**src/rtl/cla_pkg.sv**
```systemverilog
// cla_pkg: controller state encoding and default geometry shared by the sequential CLA adder.
`default_nettype none

package cla_pkg;

  typedef enum logic [1:0] {
    ST_IDLE = 2'd0,
    ST_RUN  = 2'd1,
    ST_DONE = 2'd2
  } state_e;

  localparam int CLA_WIDTH = 64;
  localparam int CLA_SLICE = 16;
  localparam int CLA_GROUP = 4;

endpackage

`default_nettype wire

```
**src/rtl/cla_slice_add.sv**
```systemverilog
// cla_slice_add: combinational SLICE-bit carry-lookahead adder built from 4-bit lookahead groups.
`default_nettype none

module cla_slice_add
  import cla_pkg::*;
#(
  parameter int SLICE = CLA_SLICE
) (
  input  logic [SLICE-1:0] a,
  input  logic [SLICE-1:0] b,
  input  logic             c_i,
  output logic [SLICE-1:0] s,
  output logic             c_o,
  output logic             c_msb
);

  localparam int NGRP = SLICE / CLA_GROUP;

  logic [SLICE-1:0] g;
  logic [SLICE-1:0] p;
  logic [SLICE-1:0] ci;
  logic [NGRP-1:0]  gg;
  logic [NGRP-1:0]  gp;
  logic [NGRP:0]    cg;

  generate
    if (SLICE % CLA_GROUP != 0 || SLICE < CLA_GROUP) begin : g_bad_slice
      $error("cla_slice_add: SLICE must be a positive multiple of 4");
    end
  endgenerate

  assign g = a & b;
  assign p = a ^ b;

  generate
    for (genvar k = 0; k < NGRP; k++) begin : g_grp
      localparam int B = k * CLA_GROUP;
      // Carries inside a group are fully expanded from the group's carry-in.
      assign ci[B]   = cg[k];
      assign ci[B+1] = g[B] | (p[B] & cg[k]);
      assign ci[B+2] = g[B+1] | (p[B+1] & g[B]) | (p[B+1] & p[B] & cg[k]);
      assign ci[B+3] = g[B+2] | (p[B+2] & g[B+1]) | (p[B+2] & p[B+1] & g[B])
                     | (p[B+2] & p[B+1] & p[B] & cg[k]);
      assign gg[k]   = g[B+3] | (p[B+3] & g[B+2]) | (p[B+3] & p[B+2] & g[B+1])
                     | (p[B+3] & p[B+2] & p[B+1] & g[B]);
      assign gp[k]   = &p[B+3:B];
    end
  endgenerate

  always_comb begin
    cg[0] = c_i;
    for (int k = 0; k < NGRP; k++) begin
      cg[k+1] = gg[k] | (gp[k] & cg[k]);
    end
  end

  assign s     = p ^ ci;
  assign c_o   = cg[NGRP];
  assign c_msb = ci[SLICE-1];

endmodule

`default_nettype wire

```
**src/rtl/cla_wide_seq_adder.sv**
```systemverilog
// cla_wide_seq_adder: WIDTH-bit add/sub computed one SLICE-bit CLA pass per clock, LSB slice first,
// with valid/ready handshakes on operands and result.
`default_nettype none

module cla_wide_seq_adder
  import cla_pkg::*;
#(
  parameter int WIDTH = CLA_WIDTH,
  parameter int SLICE = CLA_SLICE
) (
  input  logic             clk,
  input  logic             rst_n,
  input  logic             in_valid,
  output logic             in_ready,
  input  logic [WIDTH-1:0] a,
  input  logic [WIDTH-1:0] b,
  input  logic             c_in,
  input  logic             op_sub,
  output logic             out_valid,
  input  logic             out_ready,
  output logic [WIDTH-1:0] sum,
  output logic             c_out,
  output logic             ovf
);

  localparam int NSLICE = WIDTH / SLICE;
  localparam int IDXW   = (NSLICE > 1) ? $clog2(NSLICE) : 1;
  localparam logic [IDXW-1:0] LAST_IDX = IDXW'(NSLICE - 1);

  generate
    if (WIDTH % SLICE != 0 || NSLICE < 2) begin : g_bad_geometry
      $error("cla_wide_seq_adder: WIDTH must be a multiple of SLICE with at least two slices");
    end
  endgenerate

  state_e state_q, state_d;
  logic [IDXW-1:0] idx_q, idx_d;
  logic carry_q, carry_d;
  logic c_msb_q, c_msb_d;
  logic op_sub_q, op_sub_d;
  logic [NSLICE-1:0][SLICE-1:0] a_q, a_d;
  logic [NSLICE-1:0][SLICE-1:0] b_q, b_d;
  logic [NSLICE-1:0][SLICE-1:0] sum_q, sum_d;

  logic [SLICE-1:0] slice_s;
  logic             slice_co;
  logic             slice_msb;

  cla_slice_add #(
    .SLICE (SLICE)
  ) u_slice (
    .a     (a_q[idx_q]),
    .b     (b_q[idx_q]),
    .c_i   (carry_q),
    .s     (slice_s),
    .c_o   (slice_co),
    .c_msb (slice_msb)
  );

  always_ff @(posedge clk or negedge rst_n) begin
    if (!rst_n) begin
      state_q  <= ST_IDLE;
      idx_q    <= '0;
      carry_q  <= 1'b0;
      c_msb_q  <= 1'b0;
      op_sub_q <= 1'b0;
      a_q      <= '0;
      b_q      <= '0;
      sum_q    <= '0;
    end else begin
      state_q  <= state_d;
      idx_q    <= idx_d;
      carry_q  <= carry_d;
      c_msb_q  <= c_msb_d;
      op_sub_q <= op_sub_d;
      a_q      <= a_d;
      b_q      <= b_d;
      sum_q    <= sum_d;
    end
  end

  always_comb begin
    state_d  = state_q;
    idx_d    = idx_q;
    carry_d  = carry_q;
    c_msb_d  = c_msb_q;
    op_sub_d = op_sub_q;
    a_d      = a_q;
    b_d      = b_q;
    sum_d    = sum_q;
    case (state_q)
      ST_IDLE: begin
        // Subtraction is a + ~b + ~c_in; the borrow is recovered on the way out.
        if (in_valid) begin
          a_d      = a;
          b_d      = op_sub ? ~b : b;
          op_sub_d = op_sub;
          carry_d  = c_in ^ op_sub;
          idx_d    = '0;
          state_d  = ST_RUN;
        end
      end
      ST_RUN: begin
        sum_d[idx_q] = slice_s;
        carry_d      = slice_co;
        idx_d        = idx_q + IDXW'(1);
        if (idx_q == LAST_IDX) begin
          c_msb_d = slice_msb;
          idx_d   = '0;
          state_d = ST_DONE;
        end
      end
      ST_DONE: begin
        if (out_ready) begin
          state_d = ST_IDLE;
        end
      end
      default: state_d = ST_IDLE;
    endcase
  end

  assign in_ready  = (state_q == ST_IDLE);
  assign out_valid = (state_q == ST_DONE);
  assign sum       = out_valid ? sum_q : '0;
  assign c_out     = out_valid & (carry_q ^ op_sub_q);
  assign ovf       = out_valid & (carry_q ^ c_msb_q);

endmodule

`default_nettype wire
```
**config.mk**
```make
export PLATFORM = ihp-sg13g2
export DESIGN_NAME = cla_wide_seq_adder
export DESIGN_NICKNAME = d
export VERILOG_FILES = /design/src/rtl/cla_pkg.sv /design/src/rtl/cla_slice_add.sv /design/src/rtl/cla_wide_seq_adder.sv
export SDC_FILE = /design/constraint.sdc
export NUM_CORES = 1
export LEC_CHECK = 0
export BUFFER_PORTS_ARGS = -buffer_cell sg13g2_buf_2
export CAP_MARGIN = 30
export CELL_PAD_IN_SITES_DETAIL_PLACEMENT = 1
export CELL_PAD_IN_SITES_GLOBAL_PLACEMENT = 2
export CORE_MARGIN = 20
export CORE_UTILIZATION = 42
export CTS_CLUSTER_DIAMETER = 30
export DETAILED_ROUTE_END_ITERATION = 7
export PLACE_DENSITY_LB_ADDON = 0.1
export SLEW_MARGIN = 20
export SYNTH_ARGS = -nofsm -noshare
export SYNTH_HDL_FRONTEND = slang
export SYNTH_SLANG_ARGS = --single-unit
```
**constraint.sdc**
```tcl
create_clock -name clk -period 4.2 [get_ports clk]
set_clock_uncertainty 0.15 [all_clocks]
set_input_delay 0.63 -clock clk [delete_from_list [all_inputs] [get_ports clk]]
set_output_delay 0.63 -clock clk [all_outputs]
set_load 0.01 [all_outputs]
```
Yosys cells after proc, flatten, opt, wreduce, memory -nomap -nowiden

Cells that the tools add are included.

Bits of input ports: 134
Word-level logic and storage cells: 164
Flip-flop bits (word level): 199

$add $sub $neg: 1
Reductions and logical operators: 11
Bitwise operators: 109
Order comparisons: 2
Muxes and demuxes: 18
Equal/unequal tests: 6

Operators with widths:

| kind                  | number |
|---|---|
| $mux W64              | 2 |
| $bmux W16 S2          | 2 |
| $bwmux W64            | 1 |
| $not A64 Y64          | 1 |
| $and A1 B1 Y1         | 62 |
| $mux W16              | 3 |
| $or A1 B1 Y1          | 40 |
| $demux W16 S2         | 1 |
| $xor A16 B16 Y16      | 2 |
| $and A16 B16 Y16      | 1 |
| $reduce_and A4 Y1     | 4 |
| $mux W2               | 5 |
| $pmux W2 S3           | 1 |
| $reduce_and A2 Y1     | 3 |
| $eq A2 B2 Y1 const B  | 2 |
| $ne A2 B2 Y1 const B  | 2 |
| $pmux W2 S2           | 1 |
| $lt A2 B3 Y1 const B  | 1 |
| $reduce_and A3 Y1     | 1 |
| $xor A1 B1 Y1         | 3 |
| $add A2 B1 Y2 const B | 1 |
| $eq A2 B1 Y1 const B  | 1 |
| $ge A2 B1 Y1 const B  | 1 |
| $logic_not A2 Y1      | 1 |
| 5 further kinds       | 5 |

Depth between registers and ports, before layout

Gate-level depths: netlist of the first run.

Word-level depth: 16
Depth in mapped cells: 12

Modules after synthesis

Synthesis of the first run repeated with hierarchy kept, for this count alone.

Cells, all modules: 744
Area, all modules: 18606.6 um2

By module, submodules not included:

| module             | cells an instance | sequential area each (um2) | instances | area each (um2) |
|---|---|---|---|---|
| cla_wide_seq_adder | 636               | 9748.8                     | 1         | 17441.8 |
| cla_slice_add      | 108               | 0.0                        | 1         | 1164.7 |

Least setup slack after synthesis of the first run

OpenSTA, ideal clock, no wires.

Kind: register to register
Start point: register idx_q[0]
End point: register sum_q[31] (netlist name)
Clock period less this slack: 1.970 ns
Slack: 2.230 ns
Data arrival time: 1.693 ns
Setup time: 0.126 ns
Data required time: 3.924 ns
Cell stages (with the launch flop): 13
Cell sequence: dfrbpq_1 buf_16 buf_16 mux4_1 or2_1 buf_4 a221oi_1 nor3_1 o21ai_1 a21oi_2 a221oi_1 xnor2_1 o21ai_1

Longest elaborated chain between the ends: 16

RTL lines:

| what                                                        | line                                               | RTL |
|---|---|---|
| start, declared                                             | cla_wide_seq_adder.sv:37                           | `logic [IDXW-1:0] idx_q, idx_d;` |
| start signal, assigned                                      | cla_wide_seq_adder.sv:72                           | `idx_q <= idx_d;` |
| $bmux W16 S2, on equally long branches                      | cla_wide_seq_adder.sv:52, cla_wide_seq_adder.sv:53 |  |
| $mux W16, on equally long branches                          | cla_wide_seq_adder.sv:52, cla_wide_seq_adder.sv:53 |  |
| $xor A16 B16 Y16 / $and A16 B16 Y16 (equally long branches) | cla_slice_add.sv:33, cla_slice_add.sv:32           |  |
| $and A1 B1 Y1, on equally long branches                     | cla_slice_add.sv:44, cla_slice_add.sv:45           |  |
| $or A1 B1 Y1 (tied with other cells)                        | cla_slice_add.sv:44                                | `assign gg[k] = g[B+3] \| (p[B+3] & g[B+2]) \| (p[B+3] & p[B+2] & g[B+1])` |
| $or A1 B1 Y1 / $and A1 B1 Y1 (equally long branches)        | cla_slice_add.sv:44, cla_slice_add.sv:45           |  |
| $or A1 B1 Y1                                                | cla_slice_add.sv:45                                | `\| (p[B+3] & p[B+2] & p[B+1] & g[B]);` |
| $or A1 B1 Y1                                                | cla_slice_add.sv:53                                | `cg[k+1] = gg[k] \| (gp[k] & cg[k]);` |
| $and A1 B1 Y1                                               | cla_slice_add.sv:53                                |  |
| $or A1 B1 Y1                                                | cla_slice_add.sv:53                                |  |
| $and A1 B1 Y1                                               | cla_slice_add.sv:53                                |  |
| $or A1 B1 Y1                                                | cla_slice_add.sv:53                                |  |
| $and A1 B1 Y1                                               | cla_slice_add.sv:43                                | `\| (p[B+2] & p[B+1] & p[B] & cg[k]);` |
| $or A1 B1 Y1                                                | cla_slice_add.sv:43                                |  |
| $xor A16 B16 Y16                                            | cla_slice_add.sv:57                                | `assign s = p ^ ci;` |
| $bwmux W64 (*)                                              | cla_wide_seq_adder.sv:104                          | `sum_d[idx_q] = slice_s;` |
| end signal, assigned                                        | cla_wide_seq_adder.sv:78                           | `sum_q <= sum_d;` |
| end, declared                                               | cla_wide_seq_adder.sv:43                           | `logic [NSLICE-1:0][SLICE-1:0] sum_q, sum_d;` |

Every way passes the cells marked *; elsewhere a longest branch is shown, timed or not. The select of a mux whose other input is x is not followed.
A chain may end at the register's enable or synchronous reset.

Final worst setup path of the first run

Start point: register idx_q[0]
End point: register sum_q[47] (netlist name)

The elaborated chain is that of the path after synthesis.

==> out/qor.yml, run 1 <==
run_status:
  status: "finished, violations left"
  violations: "max-fanout violations"
power:
  finalPower_mw: 9.19
  p_leak_nw: 1350
  power_density_nw_per_um2: 424
  max-vdd-ir-drop_mv: 14.4
yosys:
  yosys-mux-area-fraction: 0.140
  synth_compound_area_frac: 0.0913
  syn_inst: 912
  synth_seq_cells: 199
  synth_cell_types: 28
  yosysTopAreaCellShare: 0.536
  netlist_area_um2: 18200
  syn_avg_cell_area_um2: 19.9
  ys_seq_area_frac: 0.536
  synth_comb_area_leader: "multiplexers"
  ys_top_cells_by_area: "dfrbpq_1, mux2_1, xnor2_1"
  synth_area_leader_cell: "dfrbpq_1"
  syn-num-nets: 1046
  synth-main-ff-cell: "dfrbpq_1"
  yosys.area_share.simple: 0.115
  synth-xor-area-share: 0.0775
  ys_warn_count: 1
floorplan:
  start_util: 0.428
  rows: 54
  die_area_um2: 61500
  num_io_pins: 202
  die_w_um: 248
  die_h_um: 248
  core-area_um2: 42400
  tapCellCount: 0
finish:
  num-fill-cells: 2704
  final_common_cell: "buf_2"
  synthToLayoutAreaGrowth_pct: 19.4
  final_cell_mix: "buf_2, dfrbpq_1, o21ai_1, nand2_1, buf_1"
  fin_area_um2: 21700
  sequential_cell_area_um2: 9750
  nNetsFinal: 1344
  multi_input_area_um2: 7690
  final_cells: 1215
  layout-drive-gt1-share: 0.210
  antennaDiodeCount: 0
clock_network:
  cts_hold_buf: 0
  post-cts-setup-buffer-count: 0
  cts.sinks: 199
  cts_tree: "built"
  clk_pin_slew_ns: 0.03
  root_buffer: "buf_8"
  clk_path_buf_depth: 3
  clock_latency_ns: 0.38
  cts_buffers: 49
  post_cts_resized: 0
  htreeDepth: 5
timing:
  layout_min_cycle_time_ns: 2.91
  max_freq_ghz: 0.344
  hold_viol: 0
  period_share: 0.692
  tightestPinTransition_ns: 0.380
  finalSetupTns_ns: 0
  setup_viol: 0
  rsz0062_at_grt: "false"
  drv_fanout: 1
  slew_headroom: 0.848
  slew_violations: 0
detailed_routing:
  wl_metal4_um: 156
  wl_metal3_um: 18000
  ant_nets: 0
  vias: 7231
  dr.pass1.iters: 4
  wl_metal2_um: 19700
  drc: 0
  drt-initial-drc-count: 213
  routed_wl_um: 37900
  routedWlPerCell_um: 31.2
  vias_per_cell: 5.95
global_route:
  grt_max_degree: 17
  antenna_found_initial: 0
  grt_pass1_wl_um: 57800
  grt_overflow: 0
  grt_usage: 0.0817
  first_global_vias: 8342
worst_setup_path:
  worst-path-buf-inv: 2
  crit_path_frequent_cell: "a221oi_1"
  worstPathArrival_ns: 2.99
  required_ns: 4.29
  path_cells: "buf_1, buf_2, mux4_1, and2_1, a21oi_1, nand2_1, a221oi_1, a21oi_2, a221oi_1, xnor2_1, o21ai_1"
  worst-path-max-fanout: 8
  slowest_delay_ns: 0.38
  worst_path_max_delay_cell: "dfrbpq_1"
  critPathTopFamily: "compound AO/OA/AOI/OAI gates"
  cp-start-kind: "flip-flop"
  crit_type: "reg -> reg"
  setup.worst_path.end_class: "flip-flop"
placed_design:
  routabilityCongestion: 0.545
  post_dp_cell_area_um2: 20200
  place_inst: 1159
  hpwlAfterDp_um: 31100
  portBuffers: 201
hold_path:
  hp-class: "reg -> reg"
run:
  maxCapViolations: 0
[registers in the layout, summed over array words and instances, names as in the netlist]
register and cells:
a_q 64, b_q 64, sum_q 64, idx_q 2, state_q 2, c_msb_q 1, carry_q 1, op_sub_q 1
[synth_stat cells, types with 3 or more instances]
| cell | number |
|---|---|
| inv_1 | 10 |
| nand3_1 | 9 |
| a22oi_1 | 5 |
| and3_1 | 3 |
| dfrbpq_1 | 199 |
| a21oi_1 | 15 |
| and2_1 | 69 |
| xnor2_1 | 89 |
| mux4_1 | 32 |
| buf_16 | 4 |
| buf_1 | 59 |
| buf_4 | 3 |
| xor2_1 | 8 |
| or2_1 | 7 |
| nor3_1 | 8 |
| a221oi_1 | 6 |
| nor2_1 | 18 |
| nand2b_1 | 5 |
| mux2_1 | 73 |
| buf_2 | 3 |
| a21o_1 | 8 |
| nand2_1 | 134 |
| o21ai_1 | 138 |
[worst min-delay path: cells and delay by family, from the launching register on]
family	cells	cell delay, ns
simple gates	1	0.03
compound gates	1	0.04
flops	1	0.17
[cells by family after synthesis]
family,count (synthesis)
AO/OA/AOI/OAI,174
XOR/XNOR,97
buffers and inverters,79
flip-flops,199
multiplexers,105
AND/OR/NAND/NOR,258
[worst paths after layout]
| check | from | to | slack (ns) | cells after the start |
|---|---|---|---|---|
| max | idx_q[0] | sum_q[47] | 1.29 | 11 |
| min | sum_q[20] | sum_q[20] | 0.13 | 2 |
| max reg2reg | idx_q[0] | sum_q[47] | 1.29 | 11 |
| min reg2reg | sum_q[20] | sum_q[20] | 0.13 | 2 |
| max in group asynchronous | rst_n | sum_q[53] | 2.53 | 5 |
| min in group asynchronous | rst_n | b_q[62] | 0.36 | 1 |
[area by class of cell]
type	count	area share
sequential	199	0.449
multi-input combinational	634	0.355
timing repair buffer	316	0.123
clock buffer	49	0.0693
inverter	10	0.00251
clock inverter	7	0.00176
[stage by stage]
stage | hold WS [ns] | util | setup slack, ns
6_report | 0.129 | 0.512 | 1.29
5_1_grt | 0.145 | 0.512 | 1.10
4_1_cts | 0.134 | 0.512 | 1.30
3_5_place_dp | 0.127 | 0.475 | 1.35
3_3_place_gp | 0.121 | 0.475 | 1.49
2_1_floorplan | 0.112 | - | 2.23
[power breakdown]
part / switching [mW] / total (mW) / internal, mW
sequential: 0.356 / 4.23 / 3.87
clock: 0.570 / 1.71 / 1.14
combinational: 1.84 / 3.26 / 1.42
total: 2.77 / 9.19 / 6.43
[per-layer routing]
metal   GRT usage  part of all wire  vias up
Metal4          0            0.0041        0
Metal2      0.190              0.52     3294
Metal1          -                 -     3912
Metal5          0                 0        -
Metal3      0.142              0.48       25
Note: power is estimated with default switching activity, not from simulation.
==> run 2, diff against run 1 <==
--- a/config.mk
+++ b/config.mk
@@ -5,12 +5,13 @@
 export SDC_FILE = /design/constraint.sdc
 export NUM_CORES = 1
 export LEC_CHECK = 0
+export ABC_AREA = 1
 export BUFFER_PORTS_ARGS = -buffer_cell sg13g2_buf_2
 export CAP_MARGIN = 30
 export CELL_PAD_IN_SITES_DETAIL_PLACEMENT = 1
 export CELL_PAD_IN_SITES_GLOBAL_PLACEMENT = 2
 export CORE_MARGIN = 20
-export CORE_UTILIZATION = 42
+export CORE_UTILIZATION = 34
 export CTS_CLUSTER_DIAMETER = 30
 export DETAILED_ROUTE_END_ITERATION = 7
 export PLACE_DENSITY_LB_ADDON = 0.1
==> constraint.sdc (replaced) <==
create_clock -name clk -period 2.6 [get_ports clk]
set_clock_uncertainty 0.15 [all_clocks]
set_input_delay 0.39 -clock clk [delete_from_list [all_inputs] [get_ports clk]]
set_output_delay 0.39 -clock clk [all_outputs]
set_load 0.01 [all_outputs]
==> out/qor.yml, run 2 <==
run_status:
  status: "finished, violations left"
  violations: "max-fanout violations, negative setup slack"
yosys:
  ys_seq_area_frac: 0.550  # +0.0139
  yosys.area_share.simple: 0.147  # +0.0325
  ys_warn_count: 1  # unchanged
  synth_comb_area_leader: "simple AND/OR/NAND/NOR gates"
  synth_cell_types: 26  # -7.1%
  netlist_area_um2: 17700  # -2.5%
  ys_top_cells_by_area: "dfrbpq_1, xnor2_1, a21oi_1"
  synth-xor-area-share: 0.0746  # -0.00290
  synth_most_common_cell: "dfrbpq_1"
  syn_avg_cell_area_um2: 17.5  # -12%
  synth_seq_cells: 199  # unchanged
  syn_inst: 1010  # +11%
  yosys-mux-area-fraction: 0.0522  # -0.0877
  synth_compound_area_frac: 0.128  # +0.0369
  synth-main-ff-cell: "dfrbpq_1"
  synth_area_leader_cell: "dfrbpq_1"
  yosysTopAreaCellShare: 0.550  # +0.0139
  syn-num-nets: 1144  # +9.4%
  synth_common_cells: "dfrbpq_1, a21oi_1, o21ai_1, nand2_1, nor2_1"
power:
  max-vdd-ir-drop_mv: 23.3  # +61%
  p_leak_nw: 1830  # +36%
  power_density_nw_per_um2: 689  # +63%
floorplan:
  num_io_pins: 202  # unchanged
  die_area_um2: 72000  # +17%
  rows: 59  # +9.3%
  die_h_um: 268  # +8.2%
  core-area_um2: 50800  # +20%
  die_w_um: 268  # +8.2%
  start_util: 0.348  # -0.0801
  tapCellCount: 0  # unchanged
clock_network:
  htreeDepth: 5  # unchanged
  clk_path_buf_depth: 3  # unchanged
  cts_buffers: 49  # unchanged
  cts.sinks: 199  # unchanged
  clk_pin_slew_ns: 0.03  # about the same
  root_buffer: "buf_8"
  clock_latency_ns: 0.37  # about the same
  cts_tree: "built"
worst_setup_path:
  worstPathArrival_ns: 2.77  # -0.22 ns
  worst_path_max_delay_cell: "xnor2_1"
  cp-start-kind: "flip-flop"
  slowest_delay_ns: 0.26  # -0.12 ns
  worst-path-buf-inv: 15  # +13
  crit_path_frequent_cell: "buf_1"
  critPathTopFamily: "buffers and inverters"
  required_ns: 2.69  # -1.60 ns
  setup.worst_path.end_class: "flip-flop"
  crit_type: "reg -> reg"
  worst-path-max-fanout: 4  # -4
finish:
  synthToLayoutAreaGrowth_pct: 24.4
  nNetsFinal: 1510  # +12%
  finish.utilization: 0.433  # -0.0781
  reg_top3: "a_q (64), b_q (64), sum_q (64)"
  final_cells: 1381  # +14%
  antennaDiodeCount: 0  # unchanged
  final_common_cell: "buf_2"
  layout-drive-gt1-share: 0.235  # +0.0247
  final_cell_mix: "buf_2, dfrbpq_1, buf_1, o21ai_1, a21oi_1"
timing:
  hold_viol: 0  # unchanged
  layout_min_cycle_time_ns: 2.68  # -0.223 ns
  drv_fanout: 1  # unchanged
  layout_setup_ws_ns: -0.0827  # -1.38 ns
  setup_viol: 5  # +5
  holdWs_ns: 0.0463  # -0.0825 ns
  rsz0062_at_grt: "true"
  slew_violations: 0  # unchanged
  finalSetupTns_ns: -0.287  # -0.287 ns
  max_freq_ghz: 0.373  # +8.3%
  slew_headroom: 0.786  # -0.0627
  period_share: 1.03  # +0.340
  tightestPinTransition_ns: 0.537  # +0.157 ns
detailed_routing:
  dr.pass1.iters: 4  # unchanged
  routed_wl_um: 43200  # +14%
  drc: 0  # unchanged
  routedWlPerCell_um: 31.3  # +0.30%
  ant_nets: 0  # unchanged
  drt-initial-drc-count: 298  # +40%
  vias: 7866  # +8.8%
  vias_per_cell: 5.70  # -4.3%
placed_design:
  portBuffers: 201  # unchanged
  hpwlAfterDp_um: 34600  # +11%
  routabilityCongestion: 0.528  # -3.1%
  place_inst: 1301  # +12%
run:
  maxCapViolations: 0  # unchanged
global_route:
  grt_max_degree: 17  # unchanged
  grt_pass1_wl_um: 64500  # +12%
  grt_overflow: 0  # unchanged
  grt_usage: 0.0784  # -0.00329
  first_global_vias: 9035  # +8.3%
  antenna_found_initial: 0  # unchanged
hold_path:
  hp-class: "in -> reg"
## run 2: cell type report
class,instances,area [um^2]
timing repair buffer,382,3240
clock buffer,49,1500
sequential,199,9750
inverter,53,308
fill,3471,28800
clock inverter,7,38.1
multi-input combinational,691,7200
## run 2: path summary, 6_finish.rpt
| kind | start | endpoint | slack, ns | depth (start not counted) |
|---|---|---|---|---|
| setup / recovery | idx_q[0] | sum_q[21] | -0.08 | 29 |
| hold / removal | a[19] | a_q[19] | 0.05 | 3 |
| setup reg to reg | idx_q[0] | sum_q[21] | -0.08 | 29 |
| hold reg to reg | b_q[16] | b_q[16] | 0.14 | 2 |
| max in group asynchronous | rst_n | b_q[34] | 1.47 | 4 |
| min in group asynchronous | rst_n | b_q[19] | 0.23 | 2 |
## run 2: routing by layer
metal   GRT usage  vias to the layer above  routed length [um]
Metal5          0                        -                   0
Metal4   0.000715                        0                 192
Metal3      0.138                       28               21100
Metal2      0.178                     3586               22000
Metal1          -                     4252                   -
## run 2: kinds of logic (layout without fill, tap and decap cells)
group                  count (synthesis)  after routing
AND/OR/NAND/NOR                      315            315
AO/OA/AOI/OAI                        234            234
flip-flops                           199            199
buffers and inverters                120            491
XOR/XNOR                              91             91
multiplexers                          51             51
## run 2: through the flow
| stage | total power [mW] | setup WS [ns] | area, um^2 |
|---|---|---|---|
| 6_report | 15.2 | -0.0827 | 22000 |
| 5_1_grt | 16.2 | -0.332 | 22000 |
| 4_1_cts | 15.0 | 0.00507 | 21800 |
| 3_5_place_dp | 12.1 | -0.0368 | 20200 |
| 3_3_place_gp | 12.0 | 0.0357 | 20200 |
| 2_1_floorplan | 10.2 | 0.246 | 17700 |
## run 2: worst register-to-register path: cells and delay by family, from the launching register on
kind,cells,stage delay (ns)
XOR/XNOR,2,0.42
buffers and inverters,15,1.02
AND/OR/NAND/NOR,11,0.61
AO/OA/AOI/OAI,1,0.13
flip-flops,1,0.23
## run 2: report_power, final
group / internal, mW / switching [mW]
clock network: 1.84 / 0.963
registers: 6.23 / 0.536
logic: 2.37 / 3.23
total: 10.4 / 4.73
## run 2: what timing repair did
item,in CTS,in global routing
hold endpoints to repair,1,0
setup buffers,4,22
hold buffers,1,0
endpoints found under the setup margin,4,18
resized for setup,5,21
pin swaps,1,8
==> run 3, diff against run 2 <==
--- a/config.mk
+++ b/config.mk
@@ -6,14 +6,14 @@
 export NUM_CORES = 1
 export LEC_CHECK = 0
 export ABC_AREA = 1
-export BUFFER_PORTS_ARGS = -buffer_cell sg13g2_buf_2
 export CAP_MARGIN = 30
 export CELL_PAD_IN_SITES_DETAIL_PLACEMENT = 1
 export CELL_PAD_IN_SITES_GLOBAL_PLACEMENT = 2
 export CORE_MARGIN = 20
-export CORE_UTILIZATION = 34
+export CORE_UTILIZATION = 37
 export CTS_CLUSTER_DIAMETER = 30
 export DETAILED_ROUTE_END_ITERATION = 7
+export DONT_BUFFER_PORTS = 1
 export PLACE_DENSITY_LB_ADDON = 0.1
 export SLEW_MARGIN = 20
 export SYNTH_ARGS = -nofsm -noshare
==> out/qor.yml, run 3 (synthesized netlist as in run 2, its figures left out) <==
run_status:
  status: "finished, violations left"
  violations: "negative hold slack, max-fanout violations, negative setup slack"
timing:
  slew_headroom: 0.718  # -0.0675
  layout_setup_ws_ns: -0.0358  # +0.0469 ns
  max_freq_ghz: 0.379  # +1.8%
  period_share: 1.01  # -0.0180
  rsz0062_at_grt: "true"
  tightestPinTransition_ns: 0.707  # +0.169 ns
  setup_viol: 16  # +11
  layout_min_cycle_time_ns: 2.64  # -0.0469 ns
  holdWs_ns: -0.0158  # -0.0621 ns
  slew_violations: 0  # unchanged
  drv_fanout: 1  # unchanged
  hold_viol: 4  # +4
worst_setup_path:
  crit_type: "reg -> reg"
  cp-start-kind: "flip-flop"
  worstPathArrival_ns: 2.73  # -0.04 ns
  required_ns: 2.69  # about the same
  setup.worst_path.end_class: "flip-flop"
  worst-path-max-fanout: 7  # +3
clock_network:
  cts_buffers: 49  # unchanged
  cts.sinks: 199  # unchanged
  clock_latency_ns: 0.37  # about the same
  htreeDepth: 5  # unchanged
  clk_pin_slew_ns: 0.03  # about the same
  clk_path_buf_depth: 3  # unchanged
  cts_tree: "built"
  root_buffer: "buf_8"
hold_path:
  hp-class: "in -> async"
detailed_routing:
  vias_per_cell: 5.99  # +5.2%
  vias: 7666  # -2.5%
  drc: 0  # unchanged
  ant_nets: 0  # unchanged
  routedWlPerCell_um: 32.7  # +4.3%
  drt-initial-drc-count: 273  # -8.4%
  routed_wl_um: 41800  # -3.4%
  dr.pass1.iters: 4  # unchanged
placed_design:
  portBuffers: 0  # -100%
  routabilityCongestion: 0.529  # +0.15%
  post_dp_cell_area_um2: 18000  # -11%
  hpwlAfterDp_um: 30500  # -12%
floorplan:
  die_w_um: 259  # -3.5%
  core-area_um2: 47100  # -7.5%
  start_util: 0.377  # +0.0281
  die_h_um: 259  # -3.5%
  tapCellCount: 0  # unchanged
  num_io_pins: 202  # unchanged
  die_area_um2: 67000  # -6.9%
  rows: 57  # -3.4%
finish:
  reg_top3: "a_q (64), b_q (64), sum_q (64)"
  nNetsFinal: 1408  # -6.8%
  final_cell_mix: "dfrbpq_1, buf_1, dlygate4sd3_1, o21ai_1, a21oi_1"
  antennaDiodeCount: 0  # unchanged
  final_common_cell: "dfrbpq_1"
  layout-drive-gt1-share: 0.0891  # -0.145
  fin_area_um2: 21900  # -0.46%
  synthToLayoutAreaGrowth_pct: 23.8
global_route:
  first_global_vias: 8581  # -5.0%
  antenna_found_initial: 0  # unchanged
  grt_pass1_wl_um: 61900  # -4.1%
  grt_max_degree: 200  # +183
  grt_usage: 0.0810  # +0.00262
  grt_overflow: 0  # unchanged
run:
  maxCapViolations: 0  # unchanged
-- run 3: cell count changes in the layout (fill, tap and decap cells not counted), sizes merged --
| cell | change |
|---|---|
| buf | -210 |
| dlygate4sd3 | +108 |
-- run 3: timing repair --
item | CTS | global route
pin swaps | 2 | 9
hold endpoints to repair | 108 | 1
cloned | 0 | 0
setup buffers | 12 | 50
setup endpoints to repair | 12 | 30
hold buffers | 108 | 1
resized for setup | 7 | 16
-- run 3: worst max-delay path: stages, from the launching register on --
cell	delay, ns
dfrbpq_2	0.23
buf_8	0.10
buf_16	0.08
buf_16	0.07
o21ai_1	0.09
a21oi_1	0.05
a221oi_1	0.15
xor2_1	0.20
nand2_2	0.08
nand2_2	0.04
nand2_2	0.04
nand2_2	0.04
nand2_2	0.05
nand2_2	0.04
buf_1	0.07
buf_1	0.07
buf_1	0.06
buf_1	0.06
buf_1	0.07
buf_1	0.07
buf_1	0.07
buf_1	0.06
buf_1	0.07
buf_1	0.07
buf_1	0.07
xnor2_1	0.25
a21oi_1	0.12
-- run 3: cell type report --
| cell class | count | area [um^2] |
|---|---|---|
| Clock inverter | 7 | 38.1 |
| Fill cell | 3059 | 25100 |
| Sequential cell | 199 | 9750 |
| Clock buffer | 49 | 1500 |
| Multi-Input combinational cell | 691 | 7160 |
| Timing Repair Buffer | 280 | 3170 |
| Inverter | 53 | 314 |
-- run 3: routing by layer --
layer   up-vias  GRT usage  wire (um)
Metal1     4027          -          -
Metal2     3599      0.184      21100
Metal3       40      0.144      20300
Metal4        0   0.000260        304
Metal5        -          0          0
-- run 3: final timing paths --
path | slack (ns) | cells past startpoint | endpoint | start
hold reg to reg | 0.14 | 2 | b_q[30] | b_q[30]
max in group asynchronous | 2.08 | 0 | sum_q[27] | rst_n
setup reg to reg | -0.04 | 26 | sum_q[22] | idx_q[0]
min in group clk | 0.02 | 2 | b_q[54] | b[54]
setup / recovery | -0.04 | 26 | sum_q[22] | idx_q[0]
hold / removal | -0.02 | 0 | b_q[7] | rst_n
-- run 3: through the flow --
step                      setup TNS (ns)  utilization  worst slack (ns)  instances
after CTS                              0        0.456           0.00612       1232
final                             -0.292        0.466           -0.0358       1279
after global placement                 0        0.383            0.0164       1056
after floorplan                        0            -             0.246       1010
after global routing               -6.96        0.466            -0.301       1279
after detailed placement          -0.303        0.383           -0.0648       1056
Power of run 3 is not shown: default switching activity piles up to over one toggle a cycle in this logic, so the estimate is an artifact.
